File: src/rtl/rvee_mem_pkg.sv
// Shared types and constants for the RVee memory stage.
package rvee_mem_pkg;

    localparam int unsigned XLEN_SUPPORTED = 32;

    typedef enum logic [1:0] {
        MEM_B = 2'd0,
        MEM_H = 2'd1,
        MEM_W = 2'd2
    } mem_size_e;

    typedef enum logic {
        IDLE = 1'b0,
        BUS  = 1'b1
    } state_e;

    localparam logic [3:0] EXC_LD_MISALIGN = 4'd4;
    localparam logic [3:0] EXC_LD_FAULT    = 4'd5;
    localparam logic [3:0] EXC_ST_MISALIGN = 4'd6;
    localparam logic [3:0] EXC_ST_FAULT    = 4'd7;

    // Loads win if both load and store flags are somehow set.
    function automatic logic [3:0] mem_exc_cause(input logic is_load, input logic is_fault);
        logic [3:0] cause;
        if (is_load) begin
            cause = is_fault ? EXC_LD_FAULT : EXC_LD_MISALIGN;
        end else begin
            cause = is_fault ? EXC_ST_FAULT : EXC_ST_MISALIGN;
        end
        return cause;
    endfunction

endpackage

File: src/rtl/rvee_mem_align.sv
// Combinational alignment helper: misalign detect, store lane steering, load lane extract.
module rvee_mem_align
    import rvee_mem_pkg::*;
#(
    parameter int XLEN = 32
) (
    input  logic [1:0]      addr_lo,
    input  logic [1:0]      size,
    input  logic            sext,
    input  logic [XLEN-1:0] st_data,
    input  logic [XLEN-1:0] rdata,
    output logic            misaligned,
    output logic [3:0]      be,
    output logic [XLEN-1:0] wdata,
    output logic [XLEN-1:0] ld_data
);

    logic [XLEN-1:0] lane_s;

    // Store steering and misalignment; size 3 falls through to word.
    always_comb begin
        misaligned = 1'b0;
        be         = 4'b1111;
        wdata      = st_data;
        case (mem_size_e'(size))
            MEM_B: begin
                be    = 4'b0001 << addr_lo;
                wdata = {4{st_data[7:0]}};
            end
            MEM_H: begin
                misaligned = addr_lo[0];
                be         = 4'b0011 << addr_lo;
                wdata      = {2{st_data[15:0]}};
            end
            default: begin
                misaligned = (addr_lo != 2'b00);
                be         = 4'b1111;
                wdata      = st_data;
            end
        endcase
    end

    // Load lane extraction with zero or sign extension.
    always_comb begin
        lane_s  = rdata >> {addr_lo, 3'b000};
        ld_data = lane_s;
        case (mem_size_e'(size))
            MEM_B:   ld_data = {{(XLEN-8){lane_s[7] & sext}}, lane_s[7:0]};
            MEM_H:   ld_data = {{(XLEN-16){lane_s[15] & sext}}, lane_s[15:0]};
            default: ld_data = rdata;
        endcase
    end

endmodule

File: src/rtl/rvee_mem.sv
// RVee memory stage: single-outstanding data bus FSM, writeback and precise exceptions.
module rvee_mem
    import rvee_mem_pkg::*;
#(
    parameter int XLEN = 32
) (
    input  logic            clk,
    input  logic            rst,
    input  logic            ex_valid,
    input  logic [XLEN-1:0] ex_pc,
    input  logic            ex_rd_we,
    input  logic [4:0]      ex_rd,
    input  logic [XLEN-1:0] ex_result,
    input  logic [XLEN-1:0] ex_mem_data,
    input  logic            ex_mem_load,
    input  logic            ex_mem_store,
    input  logic [1:0]      ex_mem_size,
    input  logic            ex_mem_sext,
    output logic            ex_done,
    output logic            ex_idle,
    output logic            dbus_req,
    output logic            dbus_we,
    output logic [XLEN-1:0] dbus_addr,
    output logic [XLEN-1:0] dbus_wdata,
    output logic [3:0]      dbus_be,
    input  logic            dbus_ack,
    input  logic [XLEN-1:0] dbus_rdata,
    input  logic            dbus_err,
    output logic            wb_we,
    output logic [4:0]      wb_rd,
    output logic [XLEN-1:0] wb_data,
    output logic            exception,
    output logic [3:0]      exc_cause,
    output logic [XLEN-1:0] exc_pc,
    output logic [XLEN-1:0] exc_tval
);

    if (XLEN != XLEN_SUPPORTED) begin : g_xlen_check
        $error("rvee_mem: only XLEN=32 is supported");
    end

    state_e          state_q, state_d;
    logic            dbus_req_q, dbus_req_d;
    logic            dbus_we_q, dbus_we_d;
    logic [XLEN-1:0] dbus_addr_q, dbus_addr_d;
    logic [XLEN-1:0] dbus_wdata_q, dbus_wdata_d;
    logic [3:0]      dbus_be_q, dbus_be_d;
    logic            wb_we_q, wb_we_d;
    logic [4:0]      wb_rd_q, wb_rd_d;
    logic [XLEN-1:0] wb_data_q, wb_data_d;
    logic            exc_q, exc_d;
    logic [3:0]      exc_cause_q, exc_cause_d;
    logic [XLEN-1:0] exc_pc_q, exc_pc_d;
    logic [XLEN-1:0] exc_tval_q, exc_tval_d;

    logic            ex_done_s;
    logic            is_mem_s;
    logic            misaligned_s;
    logic [3:0]      be_s;
    logic [XLEN-1:0] wdata_s;
    logic [XLEN-1:0] ld_data_s;

    assign is_mem_s = ex_mem_load | ex_mem_store;

    rvee_mem_align #(.XLEN(XLEN)) u_align (
        .addr_lo    (ex_result[1:0]),
        .size       (ex_mem_size),
        .sext       (ex_mem_sext),
        .st_data    (ex_mem_data),
        .rdata      (dbus_rdata),
        .misaligned (misaligned_s),
        .be         (be_s),
        .wdata      (wdata_s),
        .ld_data    (ld_data_s)
    );

    // Next-state, handshake and output-register computation.
    always_comb begin
        state_d      = state_q;
        dbus_req_d   = dbus_req_q;
        dbus_we_d    = dbus_we_q;
        dbus_addr_d  = dbus_addr_q;
        dbus_wdata_d = dbus_wdata_q;
        dbus_be_d    = dbus_be_q;
        wb_we_d      = 1'b0;
        wb_rd_d      = wb_rd_q;
        wb_data_d    = wb_data_q;
        exc_d        = 1'b0;
        exc_cause_d  = exc_cause_q;
        exc_pc_d     = exc_pc_q;
        exc_tval_d   = exc_tval_q;
        ex_done_s    = 1'b0;

        case (state_q)
            IDLE: begin
                // An instruction arriving alongside an exception pulse is younger: squash it.
                if (ex_valid && exc_q) begin
                    ex_done_s = 1'b1;
                end else if (ex_valid && !is_mem_s) begin
                    ex_done_s = 1'b1;
                    wb_we_d   = ex_rd_we;
                    wb_rd_d   = ex_rd;
                    wb_data_d = ex_result;
                end else if (ex_valid && misaligned_s) begin
                    ex_done_s   = 1'b1;
                    exc_d       = 1'b1;
                    exc_cause_d = mem_exc_cause(ex_mem_load, 1'b0);
                    exc_pc_d    = ex_pc;
                    exc_tval_d  = ex_result;
                end else if (ex_valid) begin
                    state_d      = BUS;
                    dbus_req_d   = 1'b1;
                    dbus_we_d    = ex_mem_store & ~ex_mem_load;
                    dbus_addr_d  = {ex_result[XLEN-1:2], 2'b00};
                    dbus_wdata_d = wdata_s;
                    dbus_be_d    = be_s;
                end else begin
                    ex_done_s = 1'b0;
                end
            end
            BUS: begin
                if (dbus_ack && dbus_err) begin
                    ex_done_s   = 1'b1;
                    state_d     = IDLE;
                    dbus_req_d  = 1'b0;
                    dbus_we_d   = 1'b0;
                    exc_d       = 1'b1;
                    exc_cause_d = mem_exc_cause(ex_mem_load, 1'b1);
                    exc_pc_d    = ex_pc;
                    exc_tval_d  = ex_result;
                end else if (dbus_ack && ex_mem_load) begin
                    ex_done_s  = 1'b1;
                    state_d    = IDLE;
                    dbus_req_d = 1'b0;
                    dbus_we_d  = 1'b0;
                    wb_we_d    = ex_rd_we;
                    wb_rd_d    = ex_rd;
                    wb_data_d  = ld_data_s;
                end else if (dbus_ack) begin
                    ex_done_s  = 1'b1;
                    state_d    = IDLE;
                    dbus_req_d = 1'b0;
                    dbus_we_d  = 1'b0;
                end else begin
                    ex_done_s = 1'b0;
                end
            end
            default: begin
                state_d    = IDLE;
                dbus_req_d = 1'b0;
                dbus_we_d  = 1'b0;
            end
        endcase
    end

    // State and output registers with synchronous reset.
    always_ff @(posedge clk) begin
        if (rst) begin
            state_q      <= IDLE;
            dbus_req_q   <= 1'b0;
            dbus_we_q    <= 1'b0;
            dbus_addr_q  <= {XLEN{1'b0}};
            dbus_wdata_q <= {XLEN{1'b0}};
            dbus_be_q    <= 4'b0000;
            wb_we_q      <= 1'b0;
            wb_rd_q      <= 5'd0;
            wb_data_q    <= {XLEN{1'b0}};
            exc_q        <= 1'b0;
            exc_cause_q  <= 4'd0;
            exc_pc_q     <= {XLEN{1'b0}};
            exc_tval_q   <= {XLEN{1'b0}};
        end else begin
            state_q      <= state_d;
            dbus_req_q   <= dbus_req_d;
            dbus_we_q    <= dbus_we_d;
            dbus_addr_q  <= dbus_addr_d;
            dbus_wdata_q <= dbus_wdata_d;
            dbus_be_q    <= dbus_be_d;
            wb_we_q      <= wb_we_d;
            wb_rd_q      <= wb_rd_d;
            wb_data_q    <= wb_data_d;
            exc_q        <= exc_d;
            exc_cause_q  <= exc_cause_d;
            exc_pc_q     <= exc_pc_d;
            exc_tval_q   <= exc_tval_d;
        end
    end

    assign ex_done    = ex_done_s;
    assign ex_idle    = ~ex_valid | ex_done_s;
    assign dbus_req   = dbus_req_q;
    assign dbus_we    = dbus_we_q;
    assign dbus_addr  = dbus_addr_q;
    assign dbus_wdata = dbus_wdata_q;
    assign dbus_be    = dbus_be_q;
    assign wb_we      = wb_we_q;
    assign wb_rd      = wb_rd_q;
    assign wb_data    = wb_data_q;
    assign exception  = exc_q;
    assign exc_cause  = exc_cause_q;
    assign exc_pc     = exc_pc_q;
    assign exc_tval   = exc_tval_q;

endmodule

File: config.mk
export PLATFORM = asap7
export DESIGN_NAME = rvee_mem
export DESIGN_NICKNAME = d
export VERILOG_FILES = /design/src/rtl/rvee_mem_pkg.sv /design/src/rtl/rvee_mem_align.sv /design/src/rtl/rvee_mem.sv
export SDC_FILE = /design/constraint.sdc
export NUM_CORES = 1
export LEC_CHECK = 0
export BUFFER_PORTS_ARGS = -buffer_cell BUFx2_ASAP7_75t_R
export CAP_MARGIN = 20
export CORE_MARGIN = 1.5
export CORE_UTILIZATION = 41
export CORNER = TC
export DETAILED_ROUTE_END_ITERATION = 6
export PLACE_DENSITY = 0.67
export SLEW_MARGIN = 30
export SYNTH_ARGS = -nofsm -noshare
export SYNTH_HDL_FRONTEND = slang
export SYNTH_HIERARCHICAL = 1
export SYNTH_MINIMUM_KEEP_SIZE = 0
export SYNTH_SLANG_ARGS = --single-unit
File: constraint.sdc
# times in ps, capacitances in fF
create_clock -name clk -period 801 [get_ports clk]
set_input_delay 160.2 -clock clk [delete_from_list [all_inputs] [get_ports clk]]
set_output_delay 160.2 -clock clk [all_outputs]
set_load 5 [all_outputs]
# == After elaboration in Yosys (flattened, before gate mapping) ==
# Index checks and enable logic that the tools add are counted.
# totals
input_bits,144
reg_bits,176
out_inout_bits,179
n_memories,0
mem_bits_rw,0
latchBits,0
rom_bits,0
word_cells,118
# op_classes
add_sub_neg,0
shift,3
mux,68
order_cmp,0
eq_ne,11
div_mod_pow,0
mul,0
n_reduce_logical,12
n_bitwise,11
# op_table
cell,n
$mux 32,12
$pmux 32 s2,5
$shr 32x5->16,1
$mux 1,31
$mux 5,4
$mux 4,4
$pmux 4 s2,2
$ne 2x2->1 const B,7
$pmux 1 s2,7
$pmux 5 s2,1
$reduce_and 5->1,2
$reduce_and 4->1,2
$not 1->1,6
$logic_and 1x1->1,5
$mux 2,2
$ne 2x1->1 const B,2
$ne 4x2->1 const B,1
$shl 1x2->4 const A,1
$shl 2x2->4 const A,1
$and 1x1->1,3
$eq 2x1->1 const B,1
$logic_not 2->1,1
$or 1x1->1,2
$reduce_bool 2->1,1
$logic_not 1->1,1

# == Longest topological paths before layout ==
# Gate-level depths: netlist (run 1).
# logic_depth
ltp_word,8
depth_mapped,10

# == Modules after synthesis ==
# The synthesis (run 1) kept the hierarchy.
# by_module_without_submodules
module,cells_each,instances,area_each_um2,seq_area_each_um2
rvee_mem,862,1,108.781,51.030
rvee_mem_align,206,1,19.698,0.000

# == Worst setup path before layout (run 1) ==
# Ideal clock, no wire load.
# synth_path
kind,in2out
from,input port ex_mem_size[1]
to,output port ex_idle
t_arrival_ps,405.9
setup_slack_ps,234.9
required_time_ps,640.8
stages,9
path_buffers,5
cell_sequence,BUFx2 > BUFx2 > AO21x1 > OA21x2 > OR3x1 > BUFx3 > BUFx3 > BUFx3 > AND2x2
# synth_between
elab_chain_len,8
# synth_lines
element,line_no,source
start: declaration,rvee_mem.sv:17,"input logic [1:0] ex_mem_size,"
$eq 2x1->1 or $logic_not 2->1 (tied branches),rvee_mem_align.sv:25,case (mem_size_e'(size))
$pmux 1 s2 *,rvee_mem_align.sv:25,
named net misaligned_s,rvee_mem.sv:58,logic misaligned_s;
$logic_and 1x1->1 *,rvee_mem.sv:104,end else if (ex_valid && misaligned_s) begin
$mux 1 *,rvee_mem.sv:104,
$mux 1 *,rvee_mem.sv:99,end else if (ex_valid && !is_mem_s) begin
$mux 1 *,rvee_mem.sv:97,if (ex_valid && exc_q) begin
$pmux 1 s2 *,rvee_mem.sv:94,case (state_q)
$or 1x1->1 *,rvee_mem.sv:190,assign ex_idle = ~ex_valid | ex_done_s;
end: declaration,rvee_mem.sv:20,"output logic ex_idle,"
# Mark *: on every way through the listed nets, which the timed path passes. The rest lies on a longest branch.

# == Worst setup path after layout (run 1) ==
# Same ends and word-level chain as after synthesis.

==> metrics.txt, run 1 <==
status completed; Crit Path Max Fanout 39; WS Path Type in2out; Clk Tree Root Cell BUFx4; MaxCap Viol Count 0; clock skew 5.11 ps; Critical Path RT 641 ps; Final Hold Fails 0; Reg2Reg Depth 7; M2 wire length 1.40 mm; final critical-path share of the clock period 0.695; die area 429 um^2; post-route setup TNS 0 ps; CP endpoint kind output pin; CP startpoint kind input pin; mapped cell area 128 um^2; vias in the first global route 9625; total grt overflow 0; Seq cells post-synth 175; initial DRC count 347; Die Y-Extent 20.7 um; Resized cells post-CTS 0; switching power 230 uW; TritonCTS Buffers 17; Netlist cell types 34; Hold WC Path Type reg2reg; DR WL M3 1.58 mm; Core Area 310 um^2; total iterations of the first detailed-routing run 4; GRT Total Usage 0.100; Crit path top cell by count BUFx2; Max-slew headroom 0.336; Syn Inst Count 1068; critical path data arrival time 397 ps; Primary FF master, synth DFFHQNx1; later-pin clock latency in the skew report 86 ps; area delta synth->final 20.9%; Post-CTS Hold Buffers 0; site row count 65; Avg WL per Cell 2.51 um; CP max stage cell BUFx2; H-tree depth 4; slowest stage delay, CP 59 ps; Slew Limit Fails 0; die width 20.7 um; P_leak 142 nW; Tmin final 557 ps; Slew @ Worst Pin 213 ps; Yosys warning count 33; crit-path cells BUFx2 -> AO21x1 -> OA21x2 -> OR3x1 -> AND2x2 -> BUFx2; Fillers 1710; worst hold margin 55.4 ps; clock power share 0.313; WHS Path Cells 1; clock slew at reported path FFs 18 ps; internal power 496 uW; vias per cell 7.21; RSZ-0062 raised after global routing false; Syn Area/Cell 0.120 um^2; TritonCTS clock tree done; Pwr per Cell Area 4670 nW/um^2; Antenna diodes 0; Post-CTS Setup Inserts 0; Worst VDD drop 0.00157 V; share of cells above drive strength 1 0.495; share of flip-flops with an asynchronous set or reset 0; Port Buf Inserts 319; fin nets 1463; DRC Markers 0; largest net degree at the start of global routing 109; Initial Utilization 0.415; register area share after synthesis 0.397; Post-DRT Antenna Nets 0; GP Congestion 0.559; HPWL after DPL 2.71 mm; first-pass GRT wire length 5.45 mm; Fmax 1800 MHz; buffer levels on the longest clock path 2; Ports 323; M4 Wirelength 457 um; routed vias 10500; Post-Route WL 3.68 mm; # clock sinks 175; sw frac 0.316; share of power burned in registers 0.412; Comb pwr share 0.275; setup violators final 0
-- final timing paths --
path,startpoint,endpoint,slack [ps]
worst min register to register,exc_cause[2],exc_cause[2],55
worst min-delay path,exc_cause[2],exc_cause[2],55
worst max register to register,state_q,wb_rd[3],339
worst max-delay path,ex_mem_size[1],ex_idle,244
-- cells in the mapped netlist, types with 2 or more instances --
| master | number | area (um^2) |
|---|---|---|
| AND2x4 | 3 | 0.437 |
| BUFx2 | 76 | 5.54 |
| AO211x2 | 2 | 0.467 |
| AO21x1 | 151 | 13.2 |
| NOR2x1 | 7 | 0.612 |
| INVx1 | 187 | 8.18 |
| AND4x1 | 2 | 0.204 |
| AOI22x1 | 12 | 1.75 |
| OA21x2 | 21 | 2.14 |
| AO32x1 | 2 | 0.233 |
| BUFx12f | 2 | 0.525 |
| NAND2x1 | 80 | 7.00 |
| OAI21x1 | 2 | 0.233 |
| BUFx3 | 14 | 1.22 |
| AND3x1 | 7 | 0.612 |
| OA211x2 | 169 | 19.7 |
| OA22x2 | 9 | 1.31 |
| AO21x2 | 11 | 1.12 |
| OR2x2 | 7 | 0.612 |
| BUFx6f | 11 | 1.60 |
| AO22x1 | 3 | 0.394 |
| AND2x2 | 64 | 5.60 |
| OR3x1 | 41 | 3.59 |
| DFFHQNx1 | 175 | 51.0 |
-- layer usage --
layer  vias to the layer above  share of wire  global-route usage
M1                        4064              -                   -
M7                           -              0                   0
M3                         729           0.43               0.178
M6                           0              0                   0
M4                         206           0.12              0.0537
M5                           2          0.064              0.0442
M2                        5533           0.38               0.219
-- critical path, delay by kind of cell --
kind / cells / cell delay (ps)
buf+inv: 2 / 87
compound gates: 2 / 66
simple gates: 2 / 60
-- power groups by stage --
| stage | Sequential, mW | Clock, mW | Combinational (mW) |
|---|---|---|---|
| 6_report | 0.299 | 0.227 | 0.200 |
| 5_1_grt | 0.300 | 0.237 | 0.209 |
| 4_1_cts | 0.299 | 0.230 | 0.201 |
| 3_5_place_dp | 0.308 | 0 | 0.200 |
| 3_3_place_gp | 0.308 | 0 | 0.196 |
| 2_1_floorplan | 0.308 | 0 | 0.152 |
-- stage by stage --
step | area (um^2) | setup WS [ps] | util | instances | total power, mW
floorplan | 129 | 235 | - | 1070 | 0.459
finish | 155 | 244 | 0.501 | 1462 | 0.726
CTS | 155 | 248 | 0.501 | 1462 | 0.730
global route | 155 | 238 | 0.501 | 1462 | 0.745
detailed placement | 149 | 236 | 0.482 | 1430 | 0.508
global placement | 147 | 193 | 0.476 | 1423 | 0.504
-- sequential cells by signal, indices dropped and copies added (netlist names) --
register	cells
dbus_be	4
wb_we	1
wb_data	32
dbus_wdata	32
state_q	1
dbus_addr	30
exc_pc	32
exception	1
dbus_req	1
exc_tval	32
exc_cause	3
wb_rd	5
dbus_we	1
-- layout by cell type, fill, tap and decap left out, drive strengths merged, types with 4 or more instances in the layout --
cell / synthesis / final
BUF: 103 / 354
INV: 190 / 198
DFFHQN: 175 / 175
OA211: 169 / 169
AO21: 162 / 162
NAND2: 81 / 81
AND2: 67 / 67
OR3: 41 / 41
OA21: 21 / 21
AOI22: 12 / 12
OA22: 9 / 9
OR2: 7 / 7
NOR2: 7 / 7
AND3: 7 / 7
AO22: 4 / 4
-- cell type report --
type	count	area, um^2	share of cell area
clock buffers	21	4.20	0.0270
clock inverters	11	1.78	0.0115
inverters	190	8.46	0.0545
multi-input cells	599	60.1	0.387
flip-flops and latches	175	51.0	0.329
well taps	130	3.79	0.0244
tie cells	3	0.131	0.000845
repair buffers	333	25.8	0.166
-- logic make-up (layout without fill, tap and decap cells) --
kind of cell           count (synthesis)  count (layout)  share of synthesized area
AOI/OAI and AO/OA                    386             386                      0.320
buffers and inverters                293             555                      0.135
DFF                                  175             175                      0.397
other                                  1               3                   0.000340
and+or+nand+nor                      213             213                      0.147
(Power assumes the default switching activity.)
==> inputs of run 2 (changes only) <==
--- a/config.mk
+++ b/config.mk
@@ -11,7 +11,7 @@
 export CORE_UTILIZATION = 41
 export CORNER = TC
 export DETAILED_ROUTE_END_ITERATION = 6
-export PLACE_DENSITY = 0.67
+export PLACE_DENSITY = 0.7
 export SLEW_MARGIN = 30
 export SYNTH_ARGS = -nofsm -noshare
 export SYNTH_HDL_FRONTEND = slang
==> constraint.sdc (replaced) <==
# times in ps, capacitances in fF
create_clock -name clk -period 494 [get_ports clk]
set_input_delay 98.8 -clock clk [delete_from_list [all_inputs] [get_ports clk]]
set_output_delay 98.8 -clock clk [all_outputs]
set_load 5 [all_outputs]
==> run 2 against run 1 <==
Against the previous run:
- sequential power grew 62%
- design area grew 0.36%
- first-iteration DRC count is 17% lower
- global-route usage increased by 0.097 points
- sequential share of layout area down 0.12 points
- critical path type is now reg2out
==> metrics.txt, run 2 (synthesis gave the netlist of run 1 again) <==
status completed (unchanged); initial DRC count 287 (was 347); most common cell after layout, fill and taps aside BUFx2 (unchanged); worst hold margin 26.7 ps (was 55.4 ps); Slew @ Worst Pin 167 ps (was 213 ps); clock power share 0.325 (was 0.313); TritonCTS Buffers 17 (unchanged); routed vias 10600 (was 10500); reg2reg start state_q (unchanged); Clk Tree Root Cell BUFx4 (unchanged); share of cells above drive strength 1 0.497 (was 0.495); Worst VDD drop 0.00301 V (was 0.00157 V); sw frac 0.318 (was 0.316); area delta synth->final 21.3% (was 20.9%); RSZ-0062 raised after global routing false (unchanged); Hold Crit Endpoint wb_we (was exc_cause[2]); share of power burned in registers 0.407 (was 0.412); Post-DRT Antenna Nets 0 (unchanged); worst hold path startpoint ex_rd_we (was exc_cause[2]); HPWL after DPL 2.74 mm (was 2.71 mm); Post-CTS Setup Inserts 0 (unchanged); Hold WC Path Type in2reg (was reg2reg); P_leak 142 nW (about the same); WS Path Type reg2out (was in2out); die width 20.7 um (unchanged); M2 wire length 1.41 mm (was 1.40 mm); largest net degree at the start of global routing 96 (was 109); Resized cells post-CTS 0 (unchanged); vias per cell 7.20 (was 7.21); later-pin clock latency in the skew report 86 ps (about the same); Final Hold Fails 0 (unchanged); M4 Wirelength 466 um (was 457 um); H-tree depth 4 (unchanged); Ports 323 (unchanged); buffer levels on the longest clock path 2 (unchanged); Post-CTS Hold Buffers 0 (unchanged); Buf/Inv on CP 2 (unchanged); Critical Path RT 395 ps (was 641 ps); fin nets 1471 (was 1463); post-route setup TNS 0 ps (unchanged); Avg WL per Cell 2.52 um (was 2.51 um); internal power 814 uW (was 496 uW); Port Buf Inserts 319 (unchanged); Max-slew headroom 0.479 (was 0.336); Slew Limit Fails 0 (unchanged); DR WL M3 1.58 mm (about the same); die area 429 um^2 (unchanged); Die Y-Extent 20.7 um (unchanged); TritonCTS clock tree done (unchanged); vias in the first global route 9694 (was 9625); reg-to-reg slack, setup 93 ps (was 339 ps); site row count 65 (unchanged); Fmax 2160 MHz; CP startpoint state_q (was ex_mem_size[1]); critical path data arrival time 365 ps (was 397 ps); first-pass GRT wire length 5.51 mm (was 5.45 mm); MaxCap Viol Count 0 (unchanged); total iterations of the first detailed-routing run 4 (unchanged); switching power 380 uW (was 230 uW); Reg2Reg Depth 5 (was 7); worst r2r dst wb_rd[1] (was wb_rd[3]); Fillers 1664 (was 1710); WHS Path Cells 2 (was 1); Post-Route WL 3.70 mm (was 3.68 mm); DRC Markers 0 (unchanged); CP max stage cell DFFHQNx1 (was BUFx2); Tmin final 463 ps; Comb pwr share 0.268 (was 0.275); Core Area 310 um^2 (unchanged); CP startpoint kind flop (was input pin); # clock sinks 175 (unchanged); GRT Total Usage 0.101 (was 0.100); Pwr per Cell Area 7660 nW/um^2 (was 4670 nW/um^2); CP endpoint kind output pin (unchanged); Initial Utilization 0.415 (unchanged); clock skew 5.54 ps (was 5.11 ps); Top Family by Delay on Critical Path flip-flops (was buffers and inverters); Crit Path Max Fanout 37 (was 39); most frequent cells in the layout BUFx2, INVx1, DFFHQNx1, OA211x2, AO21x1 (unchanged); GP Congestion 0.568 (was 0.559); clock slew at reported path FFs 19 ps (was 18 ps); slowest stage delay, CP 113 ps (was 59 ps); Antenna diodes 0 (unchanged); total grt overflow 0 (unchanged); final critical-path share of the clock period 0.938; setup violators final 0 (unchanged); crit-path cells INVx5 -> AND2x2 -> AO21x1 -> BUFx2 (was BUFx2 -> AO21x1 -> OA21x2 -> OR3x1 -> AND2x2 -> BUFx2)
run 2: cell types whose count changed in the layout (fill, tap and decap cells not counted):
cell | previous run | this run
BUFx12f | 1 | 0
INVx6 | 4 | 3
BUFx3 | 6 | 20
CKINVDCx6p67 | 2 | 1
INVx5 | 1 | 3
AO32x1 | 0 | 1
BUFx6f | 3 | 0
AO32x2 | 2 | 1
CKINVDCx5p33 | 1 | 3
BUFx12 | 1 | 0
BUFx2 | 320 | 319
INVx3 | 5 | 3
CKINVDCx8 | 0 | 1
BUFx10 | 18 | 17
run 2: worst max path at each step:
stage | end | slack [ps] | cells after the start
final | ex_done | 31 | 4
after global routing | ex_done | 13 | 4
after CTS | ex_done | 29 | 4
after detailed placement | wb_data[25] | 87 | 9
after global placement | wb_data[28] | 91 | 9
after floorplan | ex_idle | 51 | 9
run 2: worst register-to-register path: cells and delay by family, from the launching register on:
family / cells / stage delay [ps]
flops: 1 / 113
simple gates: 1 / 49
buf+inv: 2 / 120
compound gates: 2 / 105
run 2: area by class of cell:
type / instances / area [um^2] / share of cell area
Clock buffer: 20 / 4.36 / 0.0280
Clock inverter: 12 / 2.33 / 0.0150
Inverter: 190 / 8.46 / 0.0543
Multi-Input combinational cell: 599 / 60.1 / 0.386
Sequential cell: 175 / 51.0 / 0.327
Tap cell: 130 / 3.79 / 0.0243
Tie cell: 3 / 0.131 / 0.000842
Timing Repair Buffer: 341 / 25.6 / 0.165
run 2: per-stage QoR:
step / instances / power (mW) / utilization / setup WS (ps) / area [um^2]
floorplan: 1070 / 0.745 / - / 50.7 / 129
global placement: 1437 / 0.819 / 0.480 / 90.8 / 149
detailed placement: 1437 / 0.821 / 0.480 / 86.8 / 149
CTS: 1469 / 1.20 / 0.501 / 29.4 / 155
global route: 1470 / 1.23 / 0.503 / 12.8 / 156
finish: 1470 / 1.19 / 0.503 / 30.6 / 156
run 2: power groups by stage:
stage,clock (mW),combinational (mW),sequential [mW]
floorplan,0,0.246,0.499
global placement,0,0.318,0.501
detailed placement,0,0.320,0.501
CTS,0.392,0.321,0.486
global route,0.405,0.335,0.487
finish,0.388,0.320,0.485
run 2: layer usage:
| layer | track usage | vias up | share of wire |
|---|---|---|---|
| M2 | 0.224 | 5581 | 0.38 |
| M5 | 0.0404 | 2 | 0.064 |
| M3 | 0.180 | 722 | 0.43 |
| M4 | 0.0538 | 196 | 0.13 |
| M1 | - | 4080 | - |
| M6 | 0 | 0 | 0 |
| M7 | 0 | - | 0 |
==> inputs of run 3 (changes only) <==
--- a/config.mk
+++ b/config.mk
@@ -5,13 +5,14 @@
 export SDC_FILE = /design/constraint.sdc
 export NUM_CORES = 1
 export LEC_CHECK = 0
+export ABC_AREA = 1
 export BUFFER_PORTS_ARGS = -buffer_cell BUFx2_ASAP7_75t_R
 export CAP_MARGIN = 20
 export CORE_MARGIN = 1.5
 export CORE_UTILIZATION = 41
 export CORNER = TC
 export DETAILED_ROUTE_END_ITERATION = 6
-export PLACE_DENSITY = 0.7
+export PLACE_DENSITY = 0.67
 export SLEW_MARGIN = 30
 export SYNTH_ARGS = -nofsm -noshare
 export SYNTH_HDL_FRONTEND = slang
==> run 3 against run 2 <==
Against the previous run:
- clock skew is 1.1 ps higher
- non-clock buffer count grew 13
- clock power is 5.7% lower
- register-to-register slack improved by 47 ps
==> metrics.txt, run 3 <==
Ports 323 (unchanged); initial DRC count 201 (was 287); cell taking the most area after synthesis DFFHQNx1 (unchanged); Comb pwr share 0.322 (was 0.268); fin nets 1732 (was 1471); setup violators final 0 (unchanged); Crit Path Max Fanout 14 (was 37); most frequent cell after synthesis INVx1 (unchanged); register area share after synthesis 0.307 (was 0.397); MaxCap Viol Count 0 (unchanged); die area 536 um^2 (was 429 um^2); Slew Limit Fails 0 (unchanged); P_leak 163 nW (was 142 nW); Clk Tree Root Cell BUFx4 (unchanged); Final Hold Fails 0 (unchanged); HPWL after DPL 3.34 mm (was 2.74 mm); design area 192 um^2 (was 156 um^2); first-pass GRT wire length 6.37 mm (was 5.51 mm); Avg WL per Cell 2.45 um (was 2.52 um); Slew @ Worst Pin 238 ps (was 167 ps); CP endpoint kind output pin (unchanged); share of cells above drive strength 1 0.332 (was 0.497); internal power 800 uW (was 814 uW); most common cell after layout, fill and taps aside BUFx2 (unchanged); Max-slew headroom 0.258 (was 0.479); most frequent cells in the layout BUFx2, INVx1, OAI21x1, DFFHQNx1, AOI21x1 (was BUFx2, INVx1, DFFHQNx1, OA211x2, AO21x1); clock skew 6.64 ps (was 5.54 ps); Post-DP Area 186 um^2 (was 149 um^2); sw frac 0.359 (was 0.318); TritonCTS Buffers 17 (unchanged); later-pin clock latency in the skew report 89 ps (was 86 ps); total iterations of the first detailed-routing run 4 (unchanged); clock power share 0.293 (was 0.325); Post-Route WL 4.28 mm (was 3.70 mm); Reg2Reg Depth 7 (was 5); Pwr per Cell Area 6490 nW/um^2 (was 7660 nW/um^2); die width 23.1 um (was 20.7 um); WS Path Type in2out (was reg2out); Yosys warning count 33 (unchanged); worst hold margin 27.1 ps (was 26.7 ps); CP startpoint kind input pin (was flop); vias in the first global route 10900 (was 9694); WHS Path Cells 2 (unchanged); switching power 448 uW (was 380 uW); site row count 74 (was 65); Primary FF master, synth DFFHQNx1 (unchanged); share of power burned in registers 0.385 (was 0.407); Worst VDD drop 0.00291 V (was 0.00301 V); total power 1.25 mW (was 1.19 mW); Tmin final 432 ps (was 463 ps); Seq cells post-synth 175 (unchanged); Post-CTS Hold Buffers 0 (unchanged); vias per cell 6.81 (was 7.20); mapped cell area 166 um^2 (was 128 um^2); RSZ-0062 raised after global routing false (unchanged); Syn Area/Cell 0.125 um^2 (was 0.120 um^2); status completed (unchanged); leading post-synthesis cells by cell area DFFHQNx1, OAI21x1, NAND3x1, AOI21x1, INVx1 (was DFFHQNx1, OA211x2, AO21x1, INVx1, NAND2x1); critical path data arrival time 333 ps (was 365 ps); Fmax 2320 MHz (was 2160 MHz); GRT Total Usage 0.0956 (was 0.101); TritonCTS clock tree done (unchanged); Core Area 401 um^2 (was 310 um^2); GP Congestion 0.559 (was 0.568); Antenna diodes 0 (unchanged); largest net degree at the start of global routing 65 (was 96); buffer levels on the longest clock path 2 (unchanged); share of flip-flops with an asynchronous set or reset 0 (unchanged); final critical-path share of the clock period 0.874 (was 0.938); Synth top area share 0.307 (was 0.397); Post-CTS Setup Inserts 0 (unchanged); Initial Utilization 0.414 (was 0.415); DRC Markers 0 (unchanged); Port Buf Inserts 319 (unchanged); Netlist cell types 29 (was 34); Die Y-Extent 23.1 um (was 20.7 um); Post-DRT Antenna Nets 0 (unchanged); area delta synth->final 15.6% (was 21.3%); Fillers 2123 (was 1664); # clock sinks 175 (unchanged); top cells by count, synth INVx1, OAI21x1, DFFHQNx1 (was INVx1, DFFHQNx1, OA211x2); total grt overflow 0 (unchanged); Syn Inst Count 1328 (was 1068); H-tree depth 4 (unchanged); post-route setup TNS 0 ps (unchanged); Critical Path RT 395 ps (about the same); Resized cells post-CTS 0 (unchanged); clock slew at reported path FFs 18 ps (was 19 ps); routed vias 11900 (was 10600); Hold WC Path Type in2reg (unchanged)
-- run 3: cell count changes after synthesis, sizes merged, moves of 23 or more --
cell	delta
OAI21	+211
OA211	-168
AOI21	+109
NAND3	+108
AO21	-107
NOR2	+80
INV	+51
OR3	-34
AND2	+23
-- run 3: metal layers --
metal	routed length [um]	global-route usage	vias to the layer above
M7	0	0	-
M6	0	0	0
M5	275	0.0429	2
M4	570	0.0539	169
M3	1800	0.164	729
M2	1640	0.214	6307
M1	-	-	4711
-- run 3: cell families (layout without fill, tap and decap cells) --
| group | Yosys count | count (layout) | synth area share |
|---|---|---|---|
| buffers and inverters | 356 | 627 | 0.141 |
| other | 1 | 3 | 0.000263 |
| AND/OR/NAND/NOR | 395 | 395 | 0.278 |
| AO/OA/AOI/OAI | 401 | 401 | 0.274 |
| flip-flops | 175 | 175 | 0.307 |
-- run 3: area by class of cell --
class | instances | area [um^2] | area share
Clock buffer | 20 | 4.13 | 0.0215
Tap cell | 148 | 4.32 | 0.0225
Clock inverter | 12 | 1.78 | 0.00925
Inverter | 241 | 10.7 | 0.0558
Sequential cell | 175 | 51.1 | 0.266
Tie cell | 3 | 0.131 | 0.000683
Multi-Input combinational cell | 796 | 91.8 | 0.478
Timing Repair Buffer | 354 | 28.3 | 0.147
-- run 3: worst paths after layout --
path	from	endpoint	slack (ps)
worst max register to register	state_q	exc_tval[17]	140
worst min register to register	exc_pc[13]	exc_pc[13]	62
worst min-delay path	ex_rd_we	wb_we	27
worst max-delay path	ex_result[1]	ex_idle	62
-- run 3: worst max-delay path, cell delays in order --
cell     delay (ps)
BUFx2            21
INVx3            25
NAND2x1          16
OA211x2          49
AND2x2           27
AOI21x1          22
AO21x1           28
NAND2x1          10
BUFx2            28
-- run 3: power by group through the flow --
stage	Clock, mW	Combinational [mW]	Sequential, mW
finish	0.366	0.402	0.480
floorplan	0	0.334	0.493
global route	0.383	0.421	0.481
detailed placement	0	0.403	0.495
CTS	0.372	0.404	0.481
global placement	0	0.400	0.495
-- run 3: stage by stage --
stage / utilization / instances / setup slack [ps]
after floorplan: - / 1330 / 50.7
after global placement: 0.461 / 1713 / 66.1
after detailed placement: 0.463 / 1715 / 65.6
after CTS: 0.478 / 1747 / 65.2
after global routing: 0.479 / 1749 / 55.1
final: 0.479 / 1749 / 62.4
